## config.mk

```make
export PLATFORM = ihp-sg13g2
export DESIGN_NAME = commit_unit
export DESIGN_NICKNAME = d
export VERILOG_FILES = /design/src/rtl/commit_unit_pkg.sv /design/src/rtl/commit_unit_active_list_ram.sv /design/src/rtl/commit_unit.sv
export SDC_FILE = /design/constraint.sdc
export NUM_CORES = 1
export LEC_CHECK = 0
export BUFFER_PORTS_ARGS = -buffer_cell sg13g2_buf_1
export CELL_PAD_IN_SITES_DETAIL_PLACEMENT = 0
export CELL_PAD_IN_SITES_GLOBAL_PLACEMENT = 2
export CORE_MARGIN = 20
export CORE_UTILIZATION = 29
export DETAILED_ROUTE_END_ITERATION = 8
export PLACE_DENSITY_LB_ADDON = 0.1
export SETUP_SLACK_MARGIN = 0.5
export SLEW_MARGIN = 40
export SYNTH_ARGS = -nofsm -noshare
export SYNTH_HDL_FRONTEND = slang
export SYNTH_HIERARCHICAL = 1
export SYNTH_SLANG_ARGS = --single-unit
export TNS_END_PERCENT = 1
```

## constraint.sdc

```tcl
create_clock -name clk -period 2.7 [get_ports clk]
set_clock_uncertainty 0.1 [all_clocks]
set_input_delay 0.405 -clock clk [delete_from_list [all_inputs] [get_ports clk]]
set_output_delay 0.405 -clock clk [all_outputs]
set_load 0.03 [all_outputs]
```

## src/rtl/commit_unit_pkg.sv

```systemverilog
// Shared types and constants for the in-order commit unit and its active list.
package commit_unit_pkg;

  localparam int DEF_REG_ADDR_WIDTH  = 5;
  localparam int DEF_FREE_LIST_WIDTH = 3;

  function automatic int depth_of(input int idx_w);
    return 1 << idx_w;
  endfunction

  localparam int DEPTH = depth_of(DEF_FREE_LIST_WIDTH);

  localparam logic [31:0] HEAD_RST = '0;
  localparam logic [31:0] TAIL_RST = '0;

  // Per-entry status bits; the address payload is kept beside it at module width.
  typedef struct packed {
    logic valid;
    logic done;
    logic wb_reg;
  } entry_flags_t;

  typedef struct packed {
    entry_flags_t                  flags;
    logic [DEF_REG_ADDR_WIDTH-1:0] vaddr;
    logic [DEF_REG_ADDR_WIDTH-1:0] paddr;
    logic [DEF_REG_ADDR_WIDTH-1:0] old_paddr;
  } entry_t;

endpackage

```

## src/rtl/commit_unit_active_list_ram.sv

```systemverilog
// Active-list storage: alloc write port, done-set port, retire clear and async head read.
module active_list_ram
  import commit_unit_pkg::*;
#(
  parameter int AW = 5,
  parameter int IW = 3
) (
  input  logic          clk,
  input  logic          clear,
  input  logic          wr_en,
  input  logic [IW-1:0] wr_idx,
  input  logic          wr_wb_reg,
  input  logic [AW-1:0] wr_vaddr,
  input  logic [AW-1:0] wr_paddr,
  input  logic [AW-1:0] wr_old_paddr,
  input  logic          done_en,
  input  logic [IW-1:0] done_idx,
  input  logic          retire_en,
  input  logic [IW-1:0] head,
  output entry_flags_t  head_flags,
  output logic [AW-1:0] head_vaddr,
  output logic [AW-1:0] head_paddr,
  output logic [AW-1:0] head_old_paddr
);

  localparam int N = depth_of(IW);

  logic [N-1:0]         valid;
  logic [N-1:0]         done;
  logic [N-1:0]         wb_reg;
  logic [N-1:0][AW-1:0] vaddr;
  logic [N-1:0][AW-1:0] paddr;
  logic [N-1:0][AW-1:0] old_paddr;

  // Alloc never targets a live entry (tail is only live when full, and full refuses
  // alloc), so the three updates never collide on one index.
  always_ff @(posedge clk) begin
    if (clear) begin
      valid <= '0;
      done  <= '0;
    end else begin
      if (done_en && valid[done_idx]) done[done_idx] <= 1'b1;
      if (retire_en) begin
        valid[head] <= 1'b0;
        done[head]  <= 1'b0;
      end
      if (wr_en) begin
        valid[wr_idx] <= 1'b1;
        done[wr_idx]  <= 1'b0;
      end
    end
  end

  always_ff @(posedge clk) begin
    if (wr_en) begin
      wb_reg[wr_idx]    <= wr_wb_reg;
      vaddr[wr_idx]     <= wr_vaddr;
      paddr[wr_idx]     <= wr_paddr;
      old_paddr[wr_idx] <= wr_old_paddr;
    end
  end

  always_comb begin
    head_flags        = '0;
    head_flags.valid  = valid[head];
    head_flags.done   = done[head];
    head_flags.wb_reg = wb_reg[head];
    head_vaddr        = vaddr[head];
    head_paddr        = paddr[head];
    head_old_paddr    = old_paddr[head];
  end

endmodule

```

## src/rtl/commit_unit.sv

```systemverilog
// In-order retirement of active-list entries; frees superseded physical registers.
// Optional COMMIT_BYPASS_EN lets a same-cycle completion of the head entry commit at once.
module commit_unit
  import commit_unit_pkg::*;
#(
  parameter int DATA_WIDTH      = 32,
  parameter int REG_ADDR_WIDTH  = 5,
  parameter int FREE_LIST_WIDTH = 3
) (
  input  logic                       clk,
  input  logic                       rst_n,
  input  logic                       flush,
  input  logic                       alloc_valid,
  output logic                       alloc_ready,
  output logic [FREE_LIST_WIDTH-1:0] alloc_index,
  input  logic                       alloc_wb_reg,
  input  logic [REG_ADDR_WIDTH-1:0]  alloc_virtual_addr,
  input  logic [REG_ADDR_WIDTH-1:0]  alloc_physical_addr,
  input  logic [REG_ADDR_WIDTH-1:0]  alloc_old_physical_addr,
  input  logic                       complete_valid,
  input  logic [FREE_LIST_WIDTH-1:0] complete_index,
  output logic                       commit_valid,
  output logic                       commit_wb_reg,
  output logic [REG_ADDR_WIDTH-1:0]  commit_virtual_addr,
  output logic [REG_ADDR_WIDTH-1:0]  commit_physical_addr,
  output logic                       free_valid,
  output logic [REG_ADDR_WIDTH-1:0]  free_physical_addr,
  output logic [FREE_LIST_WIDTH:0]   count
);

  localparam int IW = FREE_LIST_WIDTH;
  localparam int AW = REG_ADDR_WIDTH;

  if (DATA_WIDTH < 1 || AW < 1 || IW < 1) begin : g_bad_cfg
    $error("commit_unit: widths must be positive");
  end

  logic [IW-1:0] head;
  logic [IW-1:0] tail;
  logic [IW:0]   cnt;
  logic          clear;
  logic          alloc_fire;
  logic          head_done;
  entry_flags_t  head_flags;
  logic [AW-1:0] head_vaddr;
  logic [AW-1:0] head_paddr;
  logic [AW-1:0] head_old_paddr;

  assign clear       = !rst_n || flush;
  // Count never exceeds DEPTH, so its MSB alone marks full.
  assign alloc_ready = !cnt[IW];
  assign alloc_fire  = alloc_valid && alloc_ready;
  assign alloc_index = tail;
  assign count       = cnt;

`ifdef COMMIT_BYPASS_EN
  assign head_done = head_flags.done || (complete_valid && complete_index == head);
`else
  assign head_done = head_flags.done;
`endif

  always_comb begin
    commit_valid         = head_flags.valid && head_done && !clear;
    commit_wb_reg        = 1'b0;
    commit_virtual_addr  = '0;
    commit_physical_addr = '0;
    free_valid           = 1'b0;
    free_physical_addr   = '0;
    if (commit_valid) begin
      commit_wb_reg        = head_flags.wb_reg;
      commit_virtual_addr  = head_vaddr;
      commit_physical_addr = head_paddr;
      free_valid           = head_flags.wb_reg;
      if (head_flags.wb_reg) free_physical_addr = head_old_paddr;
    end
  end

  always_ff @(posedge clk) begin
    if (clear) begin
      head <= HEAD_RST[IW-1:0];
      tail <= TAIL_RST[IW-1:0];
      cnt  <= '0;
    end else begin
      if (alloc_fire)   tail <= tail + 1'b1;
      if (commit_valid) head <= head + 1'b1;
      cnt <= cnt + (IW+1)'(alloc_fire) - (IW+1)'(commit_valid);
    end
  end

  active_list_ram #(.AW(AW), .IW(IW)) u_ram (
    .clk            (clk),
    .clear          (clear),
    .wr_en          (alloc_fire),
    .wr_idx         (tail),
    .wr_wb_reg      (alloc_wb_reg),
    .wr_vaddr       (alloc_virtual_addr),
    .wr_paddr       (alloc_physical_addr),
    .wr_old_paddr   (alloc_old_physical_addr),
    .done_en        (complete_valid),
    .done_idx       (complete_index),
    .retire_en      (commit_valid),
    .head           (head),
    .head_flags     (head_flags),
    .head_vaddr     (head_vaddr),
    .head_paddr     (head_paddr),
    .head_old_paddr (head_old_paddr)
  );

endmodule

```

Word-level counts from Yosys, hierarchy flattened
Cells that the tools add are included.
{"block": "word_totals", "rom_bits": 0, "word_cells": 97, "latchBits": 0, "reg_bits": 154, "mem_count": 0, "out_inout_bits": 26, "ramBits": 0}
{"block": "classes", "n_eq_ne": 0, "reduce_logical": 11, "multipliers": 0, "n_mux": 39, "div": 0, "order_cmp": 6, "bitwise_logic": 7, "n_shift": 0, "n_addsub": 4}
{"operator": "bitwise mux 40 bit", "n": 3}
{"operator": "two-way mux 8 bit", "n": 8}
{"operator": "binary-select mux 5 bit (select 3 bit)", "n": 3}
{"operator": "two-way mux 5 bit", "n": 8}
{"operator": "AND 8 bit", "n": 3}
{"operator": "inverter 8 bit", "n": 2}
{"operator": "OR 8 bit", "n": 2}
{"operator": "demux 5 bit (select 3 bit)", "n": 1}
{"operator": "binary-select mux 1 bit (select 3 bit)", "n": 4}
{"operator": "less-than comparator 3 x 4 -> 1 bit, second input constant", "n": 3}
{"operator": "demux 1 bit (select 3 bit)", "n": 3}
{"operator": ">= comparator 3 x 1 -> 1 bit, second input constant", "n": 3}
{"operator": "bitwise mux 8 bit", "n": 1}
{"operator": "two-way mux 1 bit", "n": 8}
{"operator": "logical AND 1 bit", "n": 7}
{"operator": "adder 3 x 1 -> 3 bit, second input constant", "n": 2}
{"operator": "adder 4 x 1 -> 4 bit", "n": 1}
{"operator": "subtractor 4 x 1 -> 4 bit", "n": 1}
{"operator": "logical NOT 1 bit", "n": 3}
{"operator": "logical OR 1 bit", "n": 1}

Longest topological paths before layout
Gate-level depths: netlist of run 1.
{"block": "logic_depth", "ltp_word": 12, "mapped_depth": 12, "ltp_nobuf": 7}

Hierarchy
The synthesis of run 1 kept the hierarchy.
{"mod": "active_list_ram", "area_each_um2": 12722.6, "instances": 1, "cells_each": 470, "seq_area_each_um2": 7054.4}
{"mod": "commit_unit", "area_each_um2": 1168.4, "instances": 1, "cells_each": 77, "seq_area_each_um2": 489.9}

Worst setup path after synthesis of run 1
No wires, ideal clock.
{"block": "synth_path", "path_kind": "register -> output", "start": "reg head[0]", "end": "out free_physical_addr[0]", "path_stages_with_launch": 11, "arrival_time_ns": 1.470, "setup_slack_ns": 0.725, "path_cell_list": "dfrbpq_1 -> buf_8 -> buf_4 -> mux4_1 -> mux2_1 -> and2_2 -> and2_1 -> buf_8 -> and2_1 -> buf_2 -> and2_1"}
{"item": "from (decl)", "line": "commit_unit.sv:38", "source": "logic [IW-1:0] head;"}
{"item": "from (signal assigned)", "line": "commit_unit.sv:80", "source": "head <= HEAD_RST[IW-1:0];"}
{"item": "from (signal assigned)", "line": "commit_unit.sv:85", "source": "if (commit_valid) head <= head + 1'b1;"}
{"item": "to (decl)", "line": "commit_unit.sv:27", "source": "output logic [REG_ADDR_WIDTH-1:0] free_physical_addr,"}

==> results of run 1 <==
worst max-delay path by stage:
stage / slack [ns] / cells after the start / end
6_report: 0.60 / 8 / free_physical_addr[4]
5_1_grt: 0.48 / 8 / free_physical_addr[4]
4_1_cts: 0.46 / 8 / commit_virtual_addr[3]
3_5_place_dp: 0.43 / 7 / commit_physical_addr[2]
3_3_place_gp: 0.41 / 7 / commit_physical_addr[2]
2_1_floorplan: 0.73 / 10 / free_physical_addr[0]
cell families (layout without fill, tap and decap cells):
kind of cell | after synthesis | in the layout
XOR/XNOR | 7 | 7
buffers and inverters | 66 | 164
AO/OA/AOI/OAI | 40 | 40
multiplexers | 185 | 185
AND/OR/NAND/NOR | 93 | 93
other | 2 | 154
flip-flops | 154 | 154
per-stage QoR:
stage,hold WS [ns],cell area [µm²],instances,power (mW),worst slack (ns)
floorplan,0.169,15000,699,3.59,0.725
global placement,0.208,14900,735,3.65,0.413
detailed placement,0.205,14900,735,3.65,0.425
CTS,0.163,16500,792,6.24,0.465
global route,0.171,16600,797,6.39,0.483
finish,0.195,16600,797,6.20,0.604
power breakdown:
group / internal [mW] / switching, mW / total (mW)
clock network: 1.76 / 0.803 / 2.57
logic: 0.170 / 0.116 / 0.286
registers: 3.29 / 0.0535 / 3.34
routing by layer:
layer	global-route usage	routed length [µm]	up-vias
Metal1	-	-	2470
Metal2	0.130	14100	2135
Metal3	0.0965	13000	44
Metal4	0.000846	359	0
Metal5	0	0	-
layout by cell type, fill, tap and decap left out, drive strengths merged, types with 9 or more instances in the layout:
cell / n
inv: 14
nand2: 12
o21ai: 17
buf: 150
a21oi: 14
nor2b: 9
dfrbpq: 154
tiehi: 154
nor2: 17
mux4: 36
mux2: 149
and2: 26
critical path: stages (launching register included):
cell and delay (ns):
dfrbpq_2 0.24, buf_1 0.10, mux4_1 0.09, mux2_1 0.11, and2_2 0.11, and2_2 0.13
and2_2 0.19, and2_2 0.14, buf_4 0.11
cell type report:
class | count | area share
clock buffer | 49 | 0.0905
clock inverter | 6 | 0.00197
inverter | 8 | 0.00273
multi-input combinational | 325 | 0.327
sequential | 154 | 0.455
tie | 154 | 0.0673
timing repair buffer | 101 | 0.0555
timing repair:
action,4_1_cts,5_1_grt
setup endpoints to repair,18,15
gates resized for setup,33,13
pin swaps,1,3
cloned,0,0
setup buffers,2,5
synth_stat cells (all sizes together):
| library cell | instances |
|---|---|
| a21oi | 14 |
| and2 | 26 |
| nand2 | 12 |
| xor2 | 3 |
| nand3 | 5 |
| xnor2 | 4 |
| and3 | 1 |
| tiehi | 2 |
| a22oi | 2 |
| nand4 | 5 |
| o21ai | 17 |
| dfrbpq | 154 |
| a21o | 1 |
| nand2b | 6 |
| nor2 | 17 |
| mux4 | 36 |
| and4 | 2 |
| mux2 | 149 |
| nor2b | 9 |
| nor3 | 4 |
| a221oi | 6 |
| nor4 | 2 |
| inv | 8 |
| or2 | 4 |
| buf | 58 |
==> impl_metrics.csv, run 1 <==
group,metric,value,unit
status,failed_checks,"max-fanout violations",
timing,post-route-period-util,0.776,
detailed_routing,drt_wl_total,27400,µm
worst_setup_path,reg2regPathDepth,6,
detailed_routing,avgRoutedWirePerCell,34.4,µm
yosys,synth.avg_cell_area,25.4,µm²
clock_network,clockBufferDepth,3,
detailed_routing,antenna_left,0,
clock_network,clock_sinks,154,
yosys,synthMuxAreaShare,0.294,
hold_path,hp-class,"input pin to flop",
clock_network,cts_root_buffer,"buf_8",
grt,grt_start_max_net_pins,17,
power_and_ir_drop,leakagePower,2010,nW
finish,register_area,7550,µm²
floorplanning,core_area,47100,µm²
yosys,synth.cell_area,13900,µm²
yosys,yosys.area_share.xor_xnor,0.00731,
clock_network,cts_made_buffers,49,
floorplanning,io_pins,50,
timing,hold_viol,0,
detailed_routing,via_per_inst,5.83,
timing,fin_setup_tns,0,ns
grt,track_usage,0.0561,
yosys,synth.area.top_cells,"dfrbpq_1 (54%), mux2_1 (19%), mux4_1 (9.9%)",
worst_setup_path,crit_path_start,"head[0]",
yosys,synth-simple-area-share,0.0607,
timing,maxSlewHeadroom,0.755,
detailed_routing,firstDrtPassIters,4,
detailed_routing,drt_iter0_markers,125,
hold_path,hold_start,"alloc_valid",
yosys,synth_comb_area_leader,"multiplexers",
timing,worst_pin_slew,0.615,ns
yosys,synth_warnings,4,
worst_setup_path,r2r_start,"count[3]",
yosys,yosysTopAreaCell,"dfrbpq_1",
place,gp_congestion,0.480,
clock_network,cts_tree,"done",
timing,post-route-min-period,2.10,ns
worst_setup_path,r2r_setup_slack,0.89,ns
place,port-buffer-count,49,
worst_setup_path,worstPathArrival,1.59,ns
yosys,synth_compound_area_frac,0.0290,
finish,fillers,2922,
yosys,syn_inst,547,
power_and_ir_drop,ir_worst_vdd,4.74,mV
grt,antenna_found_initial,0,
worst_setup_path,path_max_fanout,7,
finish,syn_to_final_growth,19.6,%
yosys,ys_ff_latch,154,
finish,post-route-util,0.353,
worst_setup_path,start_kind,"flop",
floorplanning,start_util,0.295,
floorplanning,die-area,67000,µm²
timing,grt_setup_unrepaired,"true",
floorplanning,die_w,259,µm
place,post-dp-hpwl,19900,µm
clock_network,path_clk_slew,0.03,ns
yosys,yosysUniqueCellTypes,36,
worst_setup_path,cp.required,2.19,ns
finish,drive_above_1_share,0.130,
status,status,"complete, but fails checks",
yosys,ys_seq_area_frac,0.543,
worst_setup_path,reg2reg_to,"u_ram/vaddr[35]",
clock_network,clk_latency,0.37,ns
clock_network,htree_levels,5,
grt,grt_pass1_vias,5269,
power_and_ir_drop,p_per_area,373,nW/µm²
hold_path,holdPathStages,3,
detailed_routing,vias,4649,
timing,setup-violations-final,0,
floorplanning,chipHeight,259,µm
worst_setup_path,crit_path_end_kind,"primary output",
clock_network,hold_buffers,0,
grt,grt_pass1_wl,41000,µm
floorplanning,row_count,57,
finish,largestRegisters,"u_ram/old_paddr: 40 flops, u_ram/paddr: 40 flops, u_ram/vaddr: 40 flops",
timing,drv_fanout,1,
finish,diodes,0,
floorplanning,n_tap_cell,0,
grt,overflow,0,
yosys,synth_top_area_share,0.543,
hold_path,whs_endpoint,"count[3]",
finish,multi_input_area,5440,µm²
detailed_routing,drc_errors,0,
timing,finalMaxSlewViolations,0,
finish,fin_nets,817,
worst_setup_path,setup.worst_path.class,"flop to primary output",
run,maxCapViolCount,0,
timing,fmax,477,MHz
Note: power is estimated with default switching activity, not from simulation.
==> run 2, diff against run 1 <==
==> constraint.sdc (replaced) <==
create_clock -name clk -period 1.7 [get_ports clk]
set_clock_uncertainty 0.1 [all_clocks]
set_input_delay 0.255 -clock clk [delete_from_list [all_inputs] [get_ports clk]]
set_output_delay 0.255 -clock clk [all_outputs]
set_load 0.03 [all_outputs]
==> run 2 against run 1 <==
  * The run ends with max-fanout violations, negative setup slack unresolved
  * Combinational power is 65% higher
  * Core utilization is 1.8 points higher
  * Clock power increased by 58%
  * Via count shrank 0.13%
  * Die area did not move
  * Critical path type unchanged
==> impl_metrics.csv, run 2 (same netlist as run 1, synthesis figures left out) <==
group,metric,value,unit
clock_network,clockBufferDepth,3,
timing,finalWorstSetupSlack,-0.185,ns
finish,drive_above_1_share,0.193,
worst_setup_path,crit_chain,"mux4_1 -> mux2_1 -> and2_2 -> and2_2 -> and2_2 -> buf_8 -> and2_2 -> buf_8",
clock_network,htree_levels,5,
power_and_ir_drop,leakagePower,1970,nW
clock_network,cts_root_buffer,"buf_8",
place,dp.cells,753,
detailed_routing,avgRoutedWirePerCell,33.1,µm
status,status,"complete, but fails checks",
timing,fin_setup_tns,-2.84,ns
detailed_routing,drc_errors,0,
worst_setup_path,reg2regPathDepth,8,
grt,grt_pass1_wl,40500,µm
power_and_ir_drop,power,9.83,mW
timing,worst_pin_slew,0.308,ns
worst_setup_path,crit_path_end,"free_physical_addr[1]",
finish,final_common_cell,"tiehi",
run,maxCapViolCount,0,
finish,largestRegisters,"u_ram/old_paddr: 40 flops, u_ram/paddr: 40 flops, u_ram/vaddr: 40 flops",
worst_setup_path,crit_path_start,"head[0]",
worst_setup_path,reg2reg_to,"count[2]",
worst_setup_path,worstPathArrival,1.53,ns
worst_setup_path,cp.required,1.34,ns
timing,setup-violations-final,18,
timing,maxSlewHeadroom,0.877,
power_and_ir_drop,p_seq_frac,0.540,
timing,drv_fanout,1,
clock_network,clk_latency,0.37,ns
worst_setup_path,r2r_setup_slack,0.17,ns
detailed_routing,drt_wl_total,26900,µm
power_and_ir_drop,p_per_area,562,nW/µm²
finish,finalNonFillerCells,812,
timing,grt_setup_unrepaired,"true",
worst_setup_path,cp_common_cell,"and2_2",
finish,fin_nets,831,
place,gp_congestion,0.475,
worst_setup_path,crit_family,"multiplexers",
floorplanning,start_util,0.295,
finish,diodes,0,
floorplanning,n_tap_cell,0,
finish,syn_to_final_growth,25.8,%
clock_network,cts_tree,"done",
power_and_ir_drop,p_clk_frac,0.412,
detailed_routing,vias,4643,
grt,antenna_found_initial,0,
worst_setup_path,crit_buf_inv,2,
detailed_routing,antenna_left,0,
worst_setup_path,critical_path_depth,8,
timing,post-route-period-util,1.11,
hold_path,hp-class,"input pin to flop",
floorplanning,core_area,47100,µm²
worst_setup_path,crit_path_end_kind,"primary output",
floorplanning,io_pins,50,
power_and_ir_drop,p_sw,1.51,mW
place,post-dp-hpwl,19800,µm
worst_setup_path,start_kind,"flop",
grt,grt_start_max_net_pins,17,
clock_network,clock_sinks,154,
power_and_ir_drop,p_int,8.32,mW
power_and_ir_drop,p_comb_frac,0.048,
grt,grt_pass1_vias,5341,
place,port-buffer-count,49,
power_and_ir_drop,swShare,0.154,
timing,fmax,530,MHz
floorplanning,chipHeight,259,µm
floorplanning,die_w,259,µm
worst_setup_path,r2r_start,"head[0]",
worst_setup_path,path_max_fanout,6,
detailed_routing,drt_iter0_markers,134,
worst_setup_path,worst_path_max_delay_cell,"mux4_1",
power_and_ir_drop,ir_worst_vdd,8.03,mV
timing,hold_slack,0.0558,ns
place,dp_slack,-0.0464,ns
detailed_routing,firstDrtPassIters,5,
clock_network,cts_made_buffers,49,
worst_setup_path,slowest_delay,0.26,ns
floorplanning,die-area,67000,µm²
timing,hold_viol,0,
clock_network,path_clk_slew,0.03,ns
finish,layout_common_cells,"tiehi (154), dfrbpq_1 (146), mux2_1 (143), buf_8 (60), buf_1 (50)",
timing,post-route-min-period,1.89,ns
floorplanning,row_count,57,
worst_setup_path,setup.worst_path.class,"flop to primary output",
detailed_routing,via_per_inst,5.72,
grt,overflow,0,
grt,track_usage,0.0548,
status,failed_checks,"max-fanout violations, negative setup slack",
timing,finalMaxSlewViolations,0,
run 2: cell types whose count changed in the layout (fill, tap and decap cells not counted), sizes merged:
cell	previous run	this run
buf	150	165
run 2: repair_timing:
item,4_1_cts,5_1_grt
hold endpoints to repair,0,0
setup buffers,3,0
pin swaps,6,8
hold buffers,0,0
cloned,0,0
gates resized for setup,105,10
setup endpoints to repair,168,172
run 2: how the worst min path moves through the flow:
stage | from | to | cells after the start
after floorplan | u_ram/done[7] | u_ram/done[7] | 2
after global placement | u_ram/done[7] | u_ram/done[7] | 2
after detailed placement | u_ram/done[7] | u_ram/done[7] | 2
after CTS | complete_valid | u_ram/done[3] | 3
after global routing | complete_valid | u_ram/done[3] | 3
final | complete_valid | u_ram/done[3] | 3
run 2: final cells by class:
cell class	count	area, µm²
Sequential cell	154	7560
Clock buffer	50	1510
Fill cell	2894	29600
Inverter	8	49.0
Multi-Input combinational cell	325	5490
Tie cell	154	1120
Clock inverter	6	32.7
Timing Repair Buffer	115	1720
run 2: worst register-to-register path, delay by kind of cell, from the launching register on:
family                 cells  stage delay, ns
muxes                      3            0.56
and+or+nand+nor            2            0.18
buffers and inverters      2            0.24
DFF                        1            0.23
AOI/OAI and AO/OA          1            0.10
run 2: per-layer routing:
metal   up-vias  wire [µm]  GRT usage
Metal1     2495          -          -
Metal2     2111      14200      0.131
Metal3       37      12500     0.0918
Metal5        -          0          0
Metal4        0        247   0.000326
run 2: metrics by stage:
stage | cell area [µm²] | utilization
after floorplan | 15100 | -
after global placement | 15200 | 0.324
after detailed placement | 15200 | 0.324
after CTS | 17400 | 0.370
after global routing | 17500 | 0.371
final | 17500 | 0.371
run 2: power by group through the flow:
stage | Sequential [mW] | Combinational, mW | Clock [mW]
floorplan | 5.32 | 0.385 | 0
global placement | 5.34 | 0.451 | 0
detailed placement | 5.35 | 0.450 | 0
CTS | 5.31 | 0.472 | 4.13
global route | 5.33 | 0.521 | 4.29
finish | 5.31 | 0.471 | 4.05
==> run 3, diff against run 2 <==
--- a/config.mk
+++ b/config.mk
@@ -5,17 +5,18 @@
 export SDC_FILE = /design/constraint.sdc
 export NUM_CORES = 1
 export LEC_CHECK = 0
-export BUFFER_PORTS_ARGS = -buffer_cell sg13g2_buf_1
+export BUFFER_PORTS_ARGS = -buffer_cell sg13g2_buf_2
 export CELL_PAD_IN_SITES_DETAIL_PLACEMENT = 0
 export CELL_PAD_IN_SITES_GLOBAL_PLACEMENT = 2
 export CORE_MARGIN = 20
 export CORE_UTILIZATION = 29
 export DETAILED_ROUTE_END_ITERATION = 8
 export PLACE_DENSITY_LB_ADDON = 0.1
+export RECOVER_POWER = 25
 export SETUP_SLACK_MARGIN = 0.5
 export SLEW_MARGIN = 40
 export SYNTH_ARGS = -nofsm -noshare
 export SYNTH_HDL_FRONTEND = slang
 export SYNTH_HIERARCHICAL = 1
 export SYNTH_SLANG_ARGS = --single-unit
-export TNS_END_PERCENT = 1
+export TNS_END_PERCENT = 100
==> run 3 against run 2 <==
  * The run still ends with max-fanout violations, negative setup slack unresolved
  * Combinational power rose by 7.0%
  * Clock power about the same
  * Flip-flop and latch count stayed put
  * Wire length grew 5.1%
  * Via count grew 4.4%
  * Largest power group unchanged
==> impl_metrics.csv, run 3 (same netlist as run 1, synthesis figures left out) <==
group,metric,value,unit
status,status,"complete, but fails checks",
status,failed_checks,"max-fanout violations, negative setup slack",
timing,fmax,527,MHz
place,port-buffer-count,49,
place,gp_congestion,0.472,
clock_network,path_clk_slew,0.03,ns
power_and_ir_drop,ir_worst_vdd,5.83,mV
worst_setup_path,path_max_fanout,5,
detailed_routing,firstDrtPassIters,4,
floorplanning,row_count,57,
power_and_ir_drop,p_sw,1.56,mW
detailed_routing,drt_iter0_markers,142,
grt,antenna_found_initial,0,
finish,syn_to_final_growth,30.0,%
worst_setup_path,setup.worst_path.class,"flop to primary output",
power_and_ir_drop,swShare,0.158,
power_and_ir_drop,leakagePower,1940,nW
finish,finish.instance_area,18100,µm²
finish,post-route-util,0.384,
clock_network,cts_made_buffers,49,
clock_network,clk_latency,0.37,ns
clock_network,clockBufferDepth,3,
timing,worst_pin_slew,0.233,ns
detailed_routing,drc_errors,0,
grt,track_usage,0.0572,
place,dpl-instance-area,15300,µm²
clock_network,clock_sinks,154,
detailed_routing,antenna_left,0,
timing,setup-violations-final,18,
worst_setup_path,slowest_delay,0.24,ns
floorplanning,n_tap_cell,0,
detailed_routing,metal2_length,14700,µm
detailed_routing,vias,4848,
finish,diodes,0,
detailed_routing,drt_wl_total,28300,µm
grt,overflow,0,
floorplanning,io_pins,50,
place,dp_slack,0.0677,ns
worst_setup_path,worstPathArrival,1.54,ns
grt,grt_start_max_net_pins,17,
worst_setup_path,crit_chain,"buf_1 -> mux4_1 -> mux2_1 -> and2_2 -> and2_1 -> and2_2 -> buf_2 -> and2_2 -> buf_4",
finish,fillers,2894,
clock_network,cts_tree,"done",
floorplanning,core_area,47100,µm²
run,maxCapViolCount,0,
worst_setup_path,cp.required,1.34,ns
detailed_routing,avgRoutedWirePerCell,33.1,µm
detailed_routing,wl_metal3,13500,µm
power_and_ir_drop,p_clk_frac,0.413,
finish,layout_common_cells,"tiehi (154), dfrbpq_1 (150), mux2_1 (143), buf_8 (63), buf_1 (53)",
clock_network,cts_root_buffer,"buf_8",
finish,final_common_cell,"tiehi",
timing,post-route-min-period,1.90,ns
floorplanning,die_w,259,µm
timing,grt_setup_unrepaired,"true",
finish,finalNonFillerCells,855,
timing,hold_viol,0,
floorplanning,chipHeight,259,µm
timing,maxSlewHeadroom,0.907,
floorplanning,die-area,67000,µm²
hold_path,hp-class,"input pin to flop",
worst_setup_path,cp_common_cell,"and2_2",
worst_setup_path,worst_path_max_delay_cell,"dfrbpq_2",
detailed_routing,detailroute.wirelength.metal4,144,µm
power_and_ir_drop,p_int,8.33,mW
finish,largestRegisters,"u_ram/old_paddr: 40 flops, u_ram/paddr: 40 flops, u_ram/vaddr: 40 flops",
finish,fin_nets,875,
worst_setup_path,crit_family,"simple AND/OR/NAND/NOR gates",
finish,drive_above_1_share,0.230,
grt,grt_pass1_wl,42300,µm
power_and_ir_drop,p_seq_frac,0.537,
timing,drv_fanout,1,
floorplanning,start_util,0.295,
place,dp.cells,754,
worst_setup_path,crit_path_end_kind,"primary output",
timing,finalWorstSetupSlack,-0.199,ns
grt,grt_pass1_vias,5492,
place,post-dp-hpwl,20300,µm
power_and_ir_drop,p_per_area,548,nW/µm²
timing,post-route-period-util,1.12,
clock_network,htree_levels,5,
detailed_routing,via_per_inst,5.67,
timing,finalMaxSlewViolations,0,
worst_setup_path,crit_buf_inv,3,
worst_setup_path,start_kind,"flop",
power_and_ir_drop,p_comb_frac,0.051,
[run 3: changes by cell type in the layout (fill, tap and decap cells not counted), sizes merged]
| cell | change |
|---|---|
| buf | +43 |
[run 3: timing repair]
action,CTS,global route
hold buffers,0,0
setup buffers,36,10
resized for setup,104,31
pin swaps,6,8
setup endpoints to repair,173,174
[run 3: layout make-up]
class | instances | area [µm²] | area share
Multi-Input combinational cell | 325 | 5510 | 0.305
Tie cell | 154 | 1120 | 0.0619
Clock buffer | 49 | 1500 | 0.0833
Timing Repair Buffer | 159 | 2300 | 0.127
Sequential cell | 154 | 7550 | 0.418
Clock inverter | 6 | 32.7 | 0.00181
Inverter | 8 | 43.5 | 0.00241
[run 3: routing by layer]
| metal | share of wire | up-vias | global-route usage |
|---|---|---|---|
| Metal1 | - | 2590 | - |
| Metal2 | 0.52 | 2228 | 0.131 |
| Metal3 | 0.48 | 30 | 0.100 |
| Metal4 | 0.0051 | 0 | 0 |
| Metal5 | 0 | - | 0 |
[run 3: final timing paths]
check        slack [ns]                     to              startpoint  cells past startpoint
min reg2reg        0.20          u_ram/done[2]           u_ram/done[2]                      2
max               -0.20  free_physical_addr[1]                 head[0]                      9
min                0.04        u_ram/paddr[22]  alloc_physical_addr[2]                      2
max reg2reg        0.10        u_ram/vaddr[13]                count[3]                      7
[run 3: power by group through the flow]
| stage | Clock [mW] | Combinational (mW) | Sequential [mW] |
|---|---|---|---|
| 3_3_place_gp | 0 | 0.458 | 5.35 |
| 3_5_place_dp | 0 | 0.459 | 5.35 |
| 5_1_grt | 4.32 | 0.556 | 5.33 |
| 2_1_floorplan | 0 | 0.393 | 5.32 |
| 4_1_cts | 4.15 | 0.500 | 5.31 |
| 6_report | 4.08 | 0.504 | 5.31 |
[run 3: stage by stage]
stage / total power, mW / hold slack (ns) / TNS, ns
2_1_floorplan: 5.71 / 0.169 / 0
3_3_place_gp: 5.80 / 0.201 / 0
3_5_place_dp: 5.81 / 0.196 / 0
4_1_cts: 9.96 / 0.00674 / -4.07
5_1_grt: 10.2 / 0.00760 / -4.96
6_report: 9.90 / 0.0353 / -3.15
